### src/rtl/hazard_unit_pkg.sv
// Shared types for the pipeline hazard controller.
package hazard_unit_pkg;

  typedef logic [4:0] regbits_t;

  typedef enum logic [1:0] {
    RUN,
    DWAIT,
    HALTED
  } hazard_state_t;

  localparam regbits_t REG_ZERO = 5'd0;

  // A load in EX feeding a source of the instruction in ID; $0 is hardwired.
  function automatic logic load_use(input logic ex_load, input regbits_t wsel,
                                    input regbits_t rs, input regbits_t rt);
    return ex_load && (wsel != REG_ZERO) && ((wsel == rs) || (wsel == rt));
  endfunction

endpackage

### src/rtl/hazard_unit_if.sv
// Pipeline status in, latch controls and counters out.
interface hazard_unit_if #(parameter int CNT_W = 16);
  import hazard_unit_pkg::*;

  logic             ihit;
  logic             dhit;
  regbits_t         id_rs;
  regbits_t         id_rt;
  logic             ex_dREN;
  regbits_t         ex_wsel;
  logic             ex_brtaken;
  logic             mem_dREN;
  logic             mem_dWEN;
  logic             mem_halt;
  logic             pc_en;
  logic             ifid_en;
  logic             ifid_flush;
  logic             idex_en;
  logic             idex_flush;
  logic             exmem_en;
  logic             memwb_flush;
  logic             halt;
  logic [CNT_W-1:0] stall_cnt;
  logic [CNT_W-1:0] flush_cnt;

  // Core side: reports pipeline status, consumes controls.
  modport master (
    output ihit, dhit, id_rs, id_rt, ex_dREN, ex_wsel, ex_brtaken,
           mem_dREN, mem_dWEN, mem_halt,
    input  pc_en, ifid_en, ifid_flush, idex_en, idex_flush, exmem_en,
           memwb_flush, halt, stall_cnt, flush_cnt
  );

  // Hazard unit side.
  modport slave (
    input  ihit, dhit, id_rs, id_rt, ex_dREN, ex_wsel, ex_brtaken,
           mem_dREN, mem_dWEN, mem_halt,
    output pc_en, ifid_en, ifid_flush, idex_en, idex_flush, exmem_en,
           memwb_flush, halt, stall_cnt, flush_cnt
  );
endinterface

### src/rtl/hazard_unit_sat_counter.sv
// Saturating up-counter: sticks at all-ones, never wraps.
module sat_counter #(
  parameter int W = 16
) (
  input  logic         clk,
  input  logic         rst_n,
  input  logic         inc,
  input  logic         clear,
  output logic [W-1:0] cnt
);

  // Clear wins over increment; increment stops at all-ones.
  always_ff @(posedge clk or negedge rst_n) begin
    if (!rst_n)                  cnt <= '0;
    else if (clear)              cnt <= '0;
    else if (inc && (~cnt != '0)) cnt <= cnt + 1'b1;
  end

endmodule

### src/rtl/hazard_unit.sv
// Per-cycle advance/hold/bubble decisions for the 5-stage pipeline latches,
// plus stall and branch-flush performance counters.
module hazard_unit
  import hazard_unit_pkg::*;
#(
  parameter int CNT_W = 16
) (
  input  logic          CLK,
  input  logic          nRST,
  hazard_unit_if.slave  hu
);

  hazard_state_t state;
  logic          dwait;
  logic          loaduse;
  logic          halted;

  assign dwait   = (hu.mem_dREN | hu.mem_dWEN) & ~hu.dhit;
  assign loaduse = load_use(hu.ex_dREN, hu.ex_wsel, hu.id_rs, hu.id_rt);
  assign halted  = (state == HALTED);

  // Data-wait tracking and sticky halt; a pending data wait blocks halt so the
  // halting instruction never retires past an unfinished memory access.
  always_ff @(posedge CLK or negedge nRST) begin
    if (!nRST) begin
      state   <= RUN;
      hu.halt <= 1'b0;
    end else begin
      case (state)
        RUN, DWAIT: begin
          if (hu.mem_halt && !dwait) begin
            state   <= HALTED;
            hu.halt <= 1'b1;
          end else if (state == RUN && dwait) begin
            state <= DWAIT;
          end else if (state == DWAIT && hu.dhit) begin
            state <= RUN;
          end
        end
        default: begin
          state   <= HALTED;
          hu.halt <= 1'b1;
        end
      endcase
    end
  end

  // Prioritised latch control; flushes inject bubbles regardless of enables.
  always_comb begin
    hu.pc_en       = 1'b0;
    hu.ifid_en     = 1'b0;
    hu.ifid_flush  = 1'b0;
    hu.idex_en     = 1'b0;
    hu.idex_flush  = 1'b0;
    hu.exmem_en    = 1'b0;
    hu.memwb_flush = 1'b0;
    if (halted) begin
      // everything frozen
    end else if (dwait) begin
      // whole pipe holds; MEM/WB gets a bubble so nothing retires twice
      hu.memwb_flush = 1'b1;
    end else if (hu.ex_brtaken) begin
      // target loads even on an fetch miss; wrong-path IF and ID squashed
      hu.pc_en      = 1'b1;
      hu.ifid_en    = 1'b1;
      hu.ifid_flush = 1'b1;
      hu.idex_en    = 1'b1;
      hu.idex_flush = 1'b1;
      hu.exmem_en   = 1'b1;
    end else if (loaduse) begin
      // hold PC and ID, one bubble into EX
      hu.idex_en    = 1'b1;
      hu.idex_flush = 1'b1;
      hu.exmem_en   = 1'b1;
    end else if (!hu.ihit) begin
      // fetch miss: bubble into ID, rest drains
      hu.ifid_en    = 1'b1;
      hu.ifid_flush = 1'b1;
      hu.idex_en    = 1'b1;
      hu.exmem_en   = 1'b1;
    end else begin
      hu.pc_en    = 1'b1;
      hu.ifid_en  = 1'b1;
      hu.idex_en  = 1'b1;
      hu.exmem_en = 1'b1;
    end
  end

  logic stall_inc;
  logic flush_inc;

  assign stall_inc = ~halted & ~hu.pc_en;
  assign flush_inc = ~halted & ~dwait & hu.ex_brtaken;

  sat_counter #(.W(CNT_W)) u_stall_cnt (
    .clk   (CLK),
    .rst_n (nRST),
    .inc   (stall_inc),
    .clear (1'b0),
    .cnt   (hu.stall_cnt)
  );

  sat_counter #(.W(CNT_W)) u_flush_cnt (
    .clk   (CLK),
    .rst_n (nRST),
    .inc   (flush_inc),
    .clear (1'b0),
    .cnt   (hu.flush_cnt)
  );

endmodule

### src/flat_wrapper.sv
// flat-port wrapper written by rule: the top's interface ports become plain ports
module hazard_unit_flat import hazard_unit_pkg::*;
#(
  parameter int CNT_W = 16
)
  (CLK, nRST, hu_ihit, hu_dhit, hu_id_rs, hu_id_rt, hu_ex_dREN, hu_ex_wsel, hu_ex_brtaken, hu_mem_dREN, hu_mem_dWEN, hu_mem_halt, hu_pc_en, hu_ifid_en, hu_ifid_flush, hu_idex_en, hu_idex_flush, hu_exmem_en, hu_memwb_flush, hu_halt, hu_stall_cnt, hu_flush_cnt);
  hazard_unit_if #(.CNT_W(CNT_W)) hu_i ();
  input  logic CLK;
  input  logic nRST;
  input wire logic [$bits(hu_i.ihit)-1:0] hu_ihit;
  input wire logic [$bits(hu_i.dhit)-1:0] hu_dhit;
  input wire logic [$bits(hu_i.id_rs)-1:0] hu_id_rs;
  input wire logic [$bits(hu_i.id_rt)-1:0] hu_id_rt;
  input wire logic [$bits(hu_i.ex_dREN)-1:0] hu_ex_dREN;
  input wire logic [$bits(hu_i.ex_wsel)-1:0] hu_ex_wsel;
  input wire logic [$bits(hu_i.ex_brtaken)-1:0] hu_ex_brtaken;
  input wire logic [$bits(hu_i.mem_dREN)-1:0] hu_mem_dREN;
  input wire logic [$bits(hu_i.mem_dWEN)-1:0] hu_mem_dWEN;
  input wire logic [$bits(hu_i.mem_halt)-1:0] hu_mem_halt;
  output wire logic [$bits(hu_i.pc_en)-1:0] hu_pc_en;
  output wire logic [$bits(hu_i.ifid_en)-1:0] hu_ifid_en;
  output wire logic [$bits(hu_i.ifid_flush)-1:0] hu_ifid_flush;
  output wire logic [$bits(hu_i.idex_en)-1:0] hu_idex_en;
  output wire logic [$bits(hu_i.idex_flush)-1:0] hu_idex_flush;
  output wire logic [$bits(hu_i.exmem_en)-1:0] hu_exmem_en;
  output wire logic [$bits(hu_i.memwb_flush)-1:0] hu_memwb_flush;
  output wire logic [$bits(hu_i.halt)-1:0] hu_halt;
  output wire logic [$bits(hu_i.stall_cnt)-1:0] hu_stall_cnt;
  output wire logic [$bits(hu_i.flush_cnt)-1:0] hu_flush_cnt;
  assign hu_i.ihit = hu_ihit;
  assign hu_i.dhit = hu_dhit;
  assign hu_i.id_rs = hu_id_rs;
  assign hu_i.id_rt = hu_id_rt;
  assign hu_i.ex_dREN = hu_ex_dREN;
  assign hu_i.ex_wsel = hu_ex_wsel;
  assign hu_i.ex_brtaken = hu_ex_brtaken;
  assign hu_i.mem_dREN = hu_mem_dREN;
  assign hu_i.mem_dWEN = hu_mem_dWEN;
  assign hu_i.mem_halt = hu_mem_halt;
  assign hu_pc_en = hu_i.pc_en;
  assign hu_ifid_en = hu_i.ifid_en;
  assign hu_ifid_flush = hu_i.ifid_flush;
  assign hu_idex_en = hu_i.idex_en;
  assign hu_idex_flush = hu_i.idex_flush;
  assign hu_exmem_en = hu_i.exmem_en;
  assign hu_memwb_flush = hu_i.memwb_flush;
  assign hu_halt = hu_i.halt;
  assign hu_stall_cnt = hu_i.stall_cnt;
  assign hu_flush_cnt = hu_i.flush_cnt;
  hazard_unit #(.CNT_W(CNT_W)) u_core (.CLK(CLK), .nRST(nRST), .hu(hu_i));
endmodule
### config.mk
export PLATFORM = ihp-sg13g2
export DESIGN_NAME = hazard_unit_flat
export DESIGN_NICKNAME = d
export VERILOG_FILES = /design/src/rtl/hazard_unit_pkg.sv /design/src/rtl/hazard_unit_if.sv /design/src/rtl/hazard_unit_sat_counter.sv /design/src/rtl/hazard_unit.sv /design/src/flat_wrapper.sv
export SDC_FILE = /design/constraint.sdc
export NUM_CORES = 1
export LEC_CHECK = 0
export ABC_AREA = 1
export BUFFER_PORTS_ARGS = -buffer_cell sg13g2_buf_2
export CAP_MARGIN = 5
export CORE_MARGIN = 20
export CORE_UTILIZATION = 32
export DETAILED_ROUTE_END_ITERATION = 7
export GPL_ROUTABILITY_DRIVEN = 0
export PLACE_DENSITY = 0.64
export SLEW_MARGIN = 0
export SYNTH_ARGS = -nofsm -noshare
export SYNTH_HDL_FRONTEND = slang
export SYNTH_SLANG_ARGS = --single-unit
### constraint.sdc
create_clock -name CLK -period 2.5 [get_ports CLK]
set_input_delay 0.125 -clock CLK [delete_from_list [all_inputs] [get_ports CLK]]
set_output_delay 0.125 -clock CLK [all_outputs]
set_load 0.02 [all_outputs]
# Word level (Yosys, flattened, before mapping)
# Cells that the tools add are included.
# W data, S select, Z words.
# totals
reg_bits	35
inputBits	24
output_inout_bits	40
word_cells	65
# classes
add_sub_neg	2
eq_ne	6
n_mux	28
bitwise	11
reduce_logical	14
# op_table
op	n
$add A16 B1 Y16 const B	2
$not A16 Y16	2
$reduce_bool A16 Y1	2
$mux W1	24
$eq A5 B5 Y1	2
$mux W2	4
$logic_and A1 B1 Y1	7
$reduce_bool A5 Y1	1
$and A1 B1 Y1	4
$ne A4 B1 Y1 const B	1
$not A1 Y1	4
$eq A2 B1 Y1 const B	1
$eq A2 B2 Y1 const B	1
$logic_not A2 Y1	1
$ne A2 B1 Y1 const B	1
$reduce_or A2 Y1	1
$logic_not A1 Y1	1
$logic_or A1 B1 Y1	1
$or A1 B1 Y1	1

# Depth between registers and ports, before layout
# Gate-level depths: netlist of run 1.
# logic_depth
word_depth	10
ltp_mapped	13
depth_no_buf	13

# Hierarchy
# A second synthesis of run 1 with hierarchy kept.
# hier_totals
hier_cells	313
area_unflattened_um2	4022.5
# by_module_without_submodules
module	instances	cells_each	area_each_um2	seq_area_each_um2
sat_counter	2	129	1692.8	783.8
hazard_unit	1	55	636.9	147.0

# Worst setup path before layout of run 1
# Ideal clock, no wire load.
# synth_timing
path_kind	register -> register
startpoint	reg u_core.u_flush_cnt.cnt[0]
endpoint	reg u_core.u_flush_cnt.cnt[9]
setup_time_ns	0.120
arrival_time_ns	1.589
required_ns	2.380
path_slack_ns	0.791
path_stages_with_launch	11
path_buffers	1
synth_period_minus_slack_ns	1.709
path_cell_list	dfrbpq_1 nand2_2 nor3_2 nand4_1 nor3_2 nand4_1 nor3_2 nand3_1 buf_4 nand3_1 nand2_1
# synth_via
elab_chain_len	3
word_cells_on_any_way	4
classes_between	add/sub: 1; bitwise: 1; reduce/logical: 2
# synth_lines
item	line	text
start, declared	hazard_unit_sat_counter.sv:9	output logic [W-1:0] cnt
start signal, assigned	hazard_unit_sat_counter.sv:16	else if (inc && (~cnt != '0)) cnt <= cnt + 1'b1;
branches (longest 3 deep; another with $add A16 B1 Y16)	--	
# Several ways; the timed one is not identified.
# A chain may end at the register's enable or synchronous reset.

# Worst setup path after layout of run 1
# layout_timing
startpoint	reg u_core.u_stall_cnt.cnt[0]
endpoint	reg u_core.u_stall_cnt.cnt[8]
# layout_via
elab_chain_len	3
word_cells_on_any_way	4
classes_between	add/sub: 1; bitwise: 1; reduce/logical: 2
# layout_lines
item	line
start, declared	hazard_unit_sat_counter.sv:9
start signal, assigned	hazard_unit_sat_counter.sv:16
branches (longest 3 deep; another with $add A16 B1 Y16)	--
# Several ways; the timed one is not identified.

==> qor.txt, run 1 <==
Mean Syn Cell Area -> 15.3 µm²
Pleak -> 0.420 µW
Area after DPL -> 4250 µm²
Top cell by count, worst path -> nand2_1
CTS root buf -> buf_4
Drt first pass iters -> 4
DR vias/cell -> 5.30
DR vias -> 1728
P&R area growth vs syn -> 19.9%
Num ports -> 64
First-pass GRT wire length -> 11600 µm
Status -> completed
CTS hold repair buffers -> 0
Switching share of total power -> 14.3%
Crit path DAT -> 2.20 ns
Crit. End Element -> flop
Die area -> 21700 µm²
Clock power share -> 25.5%
Slew headroom -> 91.0%
P per Cell Area -> 239 nW/µm²
Fill cell count -> 718
Crit path buf inv count -> 2
CTS buffer count -> 9
Layout cell share with drive strength beyond 1 -> 25.5%
Remaining antenna violation count -> 0
Seq pwr share -> 71.0%
Setup_tns -> 0 ns
Port-buffer cells -> 63
Slew Limit Fails -> 0
Area of the multi-input gates -> 1730 µm²
Final Cycle Share -> 83.9%
Kind of cell adding the most delay to the critical path -> simple AND/OR/NAND/NOR gates
Switching power -> 151 µW
Synth Warn # -> 1
Die height -> 147 µm
FF/Latch Area -> 1710 µm²
Yosys cell types -> 23
Largest net degree at the start of global routing -> 9
Die Wd -> 147 µm
Ant diodes -> 0
Max clock buf depth -> 2
Number of global-route vias before repair -> 1813
Crit-path max FO -> 8
Startpoint Class -> flop
Setup violators final -> 0
Tap Cells -> 0
Post_cts resized -> 0
Commonest cells after routing, fill and taps aside -> buf_2, nand2_1, nand3_1, dfrbpq_1, inv_1
CTS tree -> built
Final core occ -> 40.4%
Crit path max-delay cell type -> dfrbpq_1
CTS sink cnt -> 35
Int Pwr -> 904 µW
Max Fclk -> 0.477 GHz
Clock Pin Slew Worst Setup and Hold Paths -> 0.04 ns
CP cell instances -> nand2_1, nor2b_2, nand2_1, nor2_2, nand3_1, nor3_2, nand3_1, nor3_2, nand2_1, nand2_2, buf_1, buf_1, nand2_1, o21ai_1
Iter 0 DRT Violations -> 42
Grt total ovfl -> 0
Initial core utilization -> 33.7%
Hold Crit Class -> primary input to flop
Kind of critical path -> flop to flop
Most common cell after layout, fill and taps aside -> buf_2
Final hold violation count -> 0
Max-fanout violation count -> 0
Final nets -> 347
Post-Syn Nets -> 265
Min cycle time layout -> 2.10 ns
Detailed Route WL -> 7340 µm
Final Cell Area -> 4410 µm²
Setup Skew -> 0.00459 ns
Comb power frac -> 3.5%
Core Area -> 10900 µm²
Post-CTS Setup Bufs -> 0
Hpwl dp -> 6000 µm
Cell Area, Synth -> 3680 µm²
Clk Latency, worst-skew pair -> 0.23 ns
Max cap viols -> 0
Peak supply drop -> 1.55 mV
Gr usage total -> 4.89%
Slew @ Worst Pin -> 0.227 ns
Row count -> 27
Wire per inst -> 22.5 µm
Critical Path RT -> 2.60 ns
CTS H-tree lvls -> 3
Seq/Total Area, Yosys -> 46.6%
CP peak stage delay -> 0.23 ns
Synthesized flop and latch total -> 35
RSZ-0062 raised after global routing -> false
Post-Syn Instances -> 241
Total power -> 1050 µW
Drt drc -> 0
Initial antenna violation count -> 0
## layout make-up
| type | instances | share of cell area [%] |
|---|---|---|
| multi-input cells | 175 | 39.2 |
| flip-flops and latches | 35 | 38.9 |
| clock buffers | 9 | 2.96 |
| clock inverters | 5 | 0.617 |
| inverters | 24 | 2.96 |
| repair buffers | 78 | 15.4 |
## sequential cells by signal (all words and copies together) (netlist names)
register / cells
u_core.hu.halt: 1
u_core.state: 2
u_core.u_stall_cnt.cnt: 16
u_core.u_flush_cnt.cnt: 16
## metal layers
layer / vias to the layer above / wire length, µm / global-route usage (%)
Metal4: 0 / 7 / 0
Metal2: 745 / 4200 / 12.5
Metal3: 4 / 3130 / 7.67
Metal5: - / 0 / 0
Metal1: 979 / - / -
## Yosys cell counts
| library cell | count | area, µm² |
|---|---|---|
| nand2_1 | 40 | 290 |
| nand3_1 | 38 | 345 |
| dfrbpq_1 | 35 | 1710 |
| inv_1 | 24 | 131 |
| xnor2_1 | 21 | 305 |
| o21ai_1 | 18 | 163 |
| xor2_1 | 10 | 145 |
| nor2_1 | 9 | 65.3 |
| a21oi_1 | 8 | 72.6 |
| nor2b_1 | 7 | 63.5 |
| nand2b_1 | 5 | 45.4 |
| nor3_2 | 5 | 81.6 |
| nand4_1 | 4 | 43.5 |
| buf_4 | 3 | 43.5 |
| nand2_2 | 3 | 32.7 |
| buf_1 | 2 | 14.5 |
| buf_8 | 2 | 47.2 |
| nor2_2 | 2 | 21.8 |
| a22oi_1 | 1 | 10.8 |
| and3_1 | 1 | 12.7 |
| nor2b_2 | 1 | 12.7 |
| nor3_1 | 1 | 9.07 |
| or2_1 | 1 | 9.07 |
## cell families after synthesis
logic type / after synthesis / share of synthesized area (%)
AND/OR/NAND/NOR: 117 / 28.1
flip-flops: 35 / 46.6
XOR/XNOR: 31 / 12.2
buffers and inverters: 31 / 6.41
AO/OA/AOI/OAI: 27 / 6.71
## path summary, 6_finish.rpt
path / start / endpoint / slack [ns] / cells after the start
worst max-delay path: u_core.u_stall_cnt.cnt[0] / u_core.u_stall_cnt.cnt[8] / 0.40 / 14
worst min-delay path: hu_dhit / u_core.state[0] / 0.05 / 2
worst max register to register: u_core.u_stall_cnt.cnt[0] / u_core.u_stall_cnt.cnt[8] / 0.40 / 14
worst min register to register: u_core.state[0] / u_core.state[0] / 0.30 / 1
max in group asynchronous: nRST / u_core.u_stall_cnt.cnt[14] / 1.75 / 4
min in group asynchronous: nRST / u_core.u_stall_cnt.cnt[0] / 0.11 / 1
## worst register-to-register path, stage delays in order (launching register included)
cell and delay (ns):
dfrbpq_1 0.23, nand2_1 0.11, nor2b_2 0.08, nand2_1 0.11, nor2_2 0.10, nand3_1 0.19
nor3_2 0.18, nand3_1 0.19, nor3_2 0.18, nand2_1 0.10, nand2_2 0.10, buf_1 0.13
buf_1 0.15, nand2_1 0.08, o21ai_1 0.04
## metrics by stage
stage	instances	setup slack [ns]	hold WS, ns
global route	326	0.155	0.0485
CTS	326	0.389	0.0414
floorplan	241	0.791	0.204
finish	326	0.402	0.0513
global placement	312	0.470	0.285
detailed placement	312	0.408	0.289
## power groups by stage
stage / Sequential (µW) / Clock (µW) / Combinational [µW]
after floorplan: 758 / 0 / 12.0
after global placement: 757 / 0 / 36.2
after detailed placement: 757 / 0 / 37.0
after CTS: 748 / 280 / 37.3
after global routing: 747 / 301 / 40.7
final: 748 / 269 / 36.9
No activity file was read; power rests on OpenSTA's default activity.
==> run 2, diff against run 1 <==
==> constraint.sdc (replaced) <==
create_clock -name CLK -period 2 [get_ports CLK]
set_input_delay 0.1 -clock CLK [delete_from_list [all_inputs] [get_ports CLK]]
set_output_delay 0.1 -clock CLK [all_outputs]
set_load 0.02 [all_outputs]
==> run 2 against run 1 <==
Sequential share of layout area down 0.54 points. Design area is 1.4% higher. Die area unchanged. Clock power rose by 28%. Count of clock-buffer cells in the layout did not move. Sequential power up 25%. Critical path depth fell by 2. Via count increased by 1.6%. Highest routed layer unchanged.
==> qor.txt, run 2 (synthesized netlist as in run 1, its figures left out) <==
R2R Setup Slk -> 0.19 ns
CTS hold repair buffers -> 0
Commonest cells after routing, fill and taps aside -> buf_2, nand2_1, nand3_1, dfrbpq_1, inv_1
Setup violators final -> 0
Area after DPL -> 4290 µm²
Remaining antenna violation count -> 0
CTS sink cnt -> 35
CTS root buf -> buf_4
Max-fanout violation count -> 0
DR vias/cell -> 5.26
P&R area growth vs syn -> 21.6%
Core Area -> 10900 µm²
Final Cell Area -> 4470 µm²
Min-delay src -> hu_dhit
Ant diodes -> 0
Drt drc -> 0
Layout cell share with drive strength beyond 1 -> 25.4%
Grt total ovfl -> 0
DR vias -> 1756
Iter 0 DRT Violations -> 65
Final WS setup -> 0.195 ns
Row count -> 27
Peak supply drop -> 3.00 mV
Max cap viols -> 0
Port-buffer cells -> 63
Hold Path Depth -> 2
Largest regs -> u_core.u_flush_cnt.cnt: 16 flops, u_core.u_stall_cnt.cnt: 16 flops, u_core.state: 2 flops
Crit Reg-Reg Startpoint -> u_core.u_flush_cnt.cnt[0]
Drt first pass iters -> 4
Clock Pin Slew Worst Setup and Hold Paths -> 0.04 ns
Hpwl dp -> 5940 µm
Crit path DAT -> 1.91 ns
Detailed Route WL -> 7490 µm
Hold Crit Class -> primary input to flop
Slew Limit Fails -> 0
Tap Cells -> 0
Kind of critical path -> flop to flop
Final nets -> 355
Crit. End Element -> flop
CTS buffer count -> 9
Clk Latency, worst-skew pair -> 0.23 ns
Fill cell count -> 708
RSZ-0062 raised after global routing -> false
Max Fclk -> 0.554 GHz
Slew headroom -> 90.3%
CTS H-tree lvls -> 3
Pleak -> 0.418 µW
Final Cycle Share -> 90.3%
Num ports -> 64
CTS tree -> built
Largest net degree at the start of global routing -> 9
Most common cell after layout, fill and taps aside -> buf_2
Place WS -> 0.141 ns
Gr usage total -> 4.92%
Crit-path max FO -> 8
Initial antenna violation count -> 0
P per Cell Area -> 296 nW/µm²
Slew @ Worst Pin -> 0.243 ns
RR Endpoint -> u_core.u_flush_cnt.cnt[1]
Wire per inst -> 22.4 µm
Startpoint Class -> flop
Die Wd -> 147 µm
Die area -> 21700 µm²
WHS Endpoint -> u_core.state[0]
Max clock buf depth -> 2
Die height -> 147 µm
First-pass GRT wire length -> 11600 µm
Critical Path RT -> 2.11 ns
Min cycle time layout -> 1.81 ns
Initial core utilization -> 33.7%
Final hold violation count -> 0
Setup Skew -> 0.00629 ns
Setup_tns -> 0 ns
Number of global-route vias before repair -> 1783
Status -> completed
Worst R2R Path Depth -> 12
-- run 2: changes by cell type in the layout (fill, tap and decap cells not counted) --
cell	previous run	this run
buf_1	15	21
buf_2	63	65
-- run 2: worst max-delay path by stage --
stage	startpoint	endpoint	slack (ns)
2_1_floorplan	u_core.u_flush_cnt.cnt[0]	u_core.u_flush_cnt.cnt[9]	0.29
3_3_place_gp	u_core.u_flush_cnt.cnt[0]	u_core.u_flush_cnt.cnt[0]	0.15
3_5_place_dp	u_core.u_flush_cnt.cnt[0]	u_core.u_flush_cnt.cnt[0]	0.14
4_1_cts	u_core.u_flush_cnt.cnt[0]	u_core.u_flush_cnt.cnt[1]	0.11
5_1_grt	u_core.u_stall_cnt.cnt[1]	u_core.u_stall_cnt.cnt[3]	0.004
6_report	u_core.u_flush_cnt.cnt[0]	u_core.u_flush_cnt.cnt[1]	0.19
-- run 2: critical path, stage by stage, from the launching register on --
cell	delay, ns
dfrbpq_1	0.24
nand2_2	0.11
nor3_2	0.10
nand4_1	0.24
nor3_2	0.14
nand4_1	0.11
buf_2	0.12
nor2_1	0.08
nand3_1	0.14
nand2_2	0.13
buf_2	0.16
nand3_1	0.09
nand2_1	0.04
-- run 2: per-layer routing --
| metal | wire length [µm] | GRT usage, % | part of all wire [%] | vias to the layer above |
|---|---|---|---|---|
| Metal1 | - | - | - | 1001 |
| Metal2 | 4300 | 12.5 | 57 | 732 |
| Metal3 | 3030 | 7.72 | 40 | 23 |
| Metal4 | 154 | 0 | 2.1 | 0 |
| Metal5 | 0 | 0 | 0 | - |
-- run 2: final cells by class --
cell class	count	area, µm²	share of cell area, %
inverters	24	131	2.92
multi-input cells	175	1730	38.6
repair buffers	86	742	16.6
clock inverters	5	27.2	0.608
clock buffers	9	131	2.92
flip-flops and latches	35	1710	38.3
-- run 2: what timing repair did --
item	CTS	global route
setup endpoints to repair	0	15
resized for setup	0	0
endpoints found under the hold margin	0	0
setup buffers	0	4
-- run 2: through the flow --
step	power (µW)	instances	hold slack [ns]	util [%]
floorplan	962	241	0.179	-
global placement	992	316	0.266	39.2
detailed placement	992	316	0.268	39.2
CTS	1340	330	0.0239	40.7
global route	1370	334	0.0235	41.0
finish	1320	334	0.0302	41.0
-- run 2: power by group --
part           internal, µW  switching (µW)
clock                   172             171
sequential              935               0
combinational          22.2            23.2
total                  1130             194
==> run 3, diff against run 2 <==
--- a/config.mk
+++ b/config.mk
@@ -12,6 +12,7 @@
 export CORE_UTILIZATION = 32
 export DETAILED_ROUTE_END_ITERATION = 7
 export GPL_ROUTABILITY_DRIVEN = 0
+export GPL_TIMING_DRIVEN = 0
 export PLACE_DENSITY = 0.64
 export SLEW_MARGIN = 0
 export SYNTH_ARGS = -nofsm -noshare
==> run 3 against run 2 <==
Non-clock buffer count up 16. Final cell count up 4.8%. Register-to-register slack got worse by 0.04 ns. Largest power group unchanged. Highest routed layer unchanged.
==> qor.txt, run 3 (synthesized netlist as in run 1, its figures left out) <==
P&R area growth vs syn -> 26.8%
Detailed Route WL -> 8000 µm
Number of global-route vias before repair -> 1837
Num ports -> 64
CTS buffer count -> 9
Kind of critical path -> flop to flop
Startpoint Class -> flop
Gr usage total -> 5.14%
Grt total ovfl -> 0
Worst R2R Path Depth -> 14
Setup Skew -> 0.00334 ns
Area after DPL -> 4350 µm²
Hold Path Depth -> 2
CP cell instances -> nor2b_2, nand2_1, nor2_2, nand3_1, nor3_2, nand3_1, nor3_2, nand2_1, nand2_2, buf_4, buf_8, buf_2, nand2_1, o21ai_1
Final nets -> 371
Slew Limit Fails -> 0
Row count -> 27
Pleak -> 0.411 µW
Max Fclk -> 0.541 GHz
Final core occ -> 42.7%
Switching share of total power -> 14.3%
Clock Pin Slew Worst Setup and Hold Paths -> 0.04 ns
Slew headroom -> 90.4%
Die height -> 147 µm
Largest regs -> u_core.u_flush_cnt.cnt: 16 flops, u_core.u_stall_cnt.cnt: 16 flops, u_core.state: 2 flops
Slew @ Worst Pin -> 0.241 ns
CTS sink cnt -> 35
R2R Setup Slk -> 0.15 ns
Crit path from -> u_core.u_stall_cnt.cnt[2]
Top cell by count, worst path -> nand2_1
Max-fanout violation count -> 0
DR vias/cell -> 5.33
Iter 0 DRT Violations -> 74
Crit. End Element -> flop
Core Area -> 10900 µm²
Clk Latency, worst-skew pair -> 0.22 ns
CTS tree -> built
Min cycle time layout -> 1.85 ns
Seq pwr share -> 70.9%
Status -> completed
Hold Crit Class -> primary input to flop
Final Cycle Share -> 92.5%
Drt drc -> 0
Kind of cell adding the most delay to the critical path -> simple AND/OR/NAND/NOR gates
Int Pwr -> 1130 µW
Most common cell after layout, fill and taps aside -> buf_2
Die area -> 21700 µm²
CTS H-tree lvls -> 3
CP peak stage delay -> 0.22 ns
P per Cell Area -> 283 nW/µm²
Final Cell Area -> 4660 µm²
Peak supply drop -> 3.02 mV
Critical Path RT -> 2.09 ns
Hpwl dp -> 6150 µm
Setup violators final -> 0
Comb power frac -> 3.6%
Crit-path max FO -> 8
Commonest cells after routing, fill and taps aside -> buf_2, nand2_1, nand3_1, dfrbpq_1, inv_1
DR vias -> 1865
Crit path DAT -> 1.94 ns
Drt first pass iters -> 4
Crit Reg-Reg Startpoint -> u_core.u_stall_cnt.cnt[2]
Crit path buf inv count -> 3
Switching power -> 188 µW
WHS Endpoint -> u_core.state[0]
RR Endpoint -> u_core.u_stall_cnt.cnt[9]
Remaining antenna violation count -> 0
Initial antenna violation count -> 0
Port-buffer cells -> 63
Clock power share -> 25.5%
First-pass GRT wire length -> 12200 µm
Fill cell count -> 695
Crit path max-delay cell type -> dfrbpq_1
Max cap viols -> 0
CTS hold repair buffers -> 0
Tap Cells -> 0
Layout cell share with drive strength beyond 1 -> 27.7%
Largest net degree at the start of global routing -> 9
Die Wd -> 147 µm
Final hold violation count -> 0
Setup_tns -> 0 ns
Initial core utilization -> 33.7%
Min-delay src -> hu_dhit
Wire per inst -> 22.9 µm
CTS root buf -> buf_4
Max clock buf depth -> 2
Ant diodes -> 0
==> run 3: cell count changes in the layout (fill, tap and decap cells not counted) <==
cell,previous run,this run
buf_1,21,28
buf_2,65,68
buf_4,9,13
buf_8,0,2
dfrbpq_1,35,33
dfrbpq_2,0,2
nand2_1,40,39
nand2_2,3,4
==> run 3: timing repair <==
item                                    CTS  global route
resized for setup                         3             6
setup buffers                             7            12
pin swaps                                 6             6
endpoints found under the setup margin   23            19
==> run 3: area by class of cell <==
type,instances,area (µm²),area share (%)
inverters,24,131,2.80
clock buffers,9,131,2.80
flip-flops and latches,35,1720,36.8
repair buffers,95,820,17.6
clock inverters,5,27.2,0.583
plain buffers,7,105,2.26
multi-input cells,175,1730,37.1
==> run 3: stage by stage <==
step           setup WS, ns  hold WS, ns  instances  total power [µW]
4_1_cts             0.00359       0.0195        338              1340
3_5_place_dp         -0.252        0.260        317               994
3_3_place_gp      -0.000451        0.260        304               990
2_1_floorplan         0.291        0.179        241               962
6_report              0.150       0.0329        350              1320
5_1_grt             -0.0207      0.00933        350              1370
==> run 3: how the worst max path moves through the flow <==
| stage | end | slack [ns] | cells after the start |
|---|---|---|---|
| after floorplan | u_core.u_flush_cnt.cnt[9] | 0.29 | 10 |
| after global placement | u_core.u_flush_cnt.cnt[0] | -0.0005 | 10 |
| final | u_core.u_stall_cnt.cnt[9] | 0.15 | 14 |
| after CTS | u_core.u_stall_cnt.cnt[11] | 0.004 | 15 |
| after global routing | u_core.u_stall_cnt.cnt[9] | -0.02 | 14 |
| after detailed placement | u_core.u_stall_cnt.cnt[10] | -0.25 | 14 |
==> run 3: layer usage <==
layer | track usage (%) | up-vias | wire, µm | share of wire, %
Metal1 | - | 1033 | - | -
Metal2 | 13.3 | 796 | 4590 | 57
Metal3 | 7.90 | 36 | 3240 | 40
Metal4 | 0 | 0 | 176 | 2.2
Metal5 | 0 | - | 0 | 0
==> run 3: power by group through the flow <==
stage / Combinational [µW] / Clock, µW / Sequential (µW)
finish: 47.0 / 336 / 936
global route: 52.3 / 386 / 934
CTS: 47.6 / 354 / 935
detailed placement: 47.2 / 0 / 946
global placement: 43.4 / 0 / 947
floorplan: 15.0 / 0 / 947
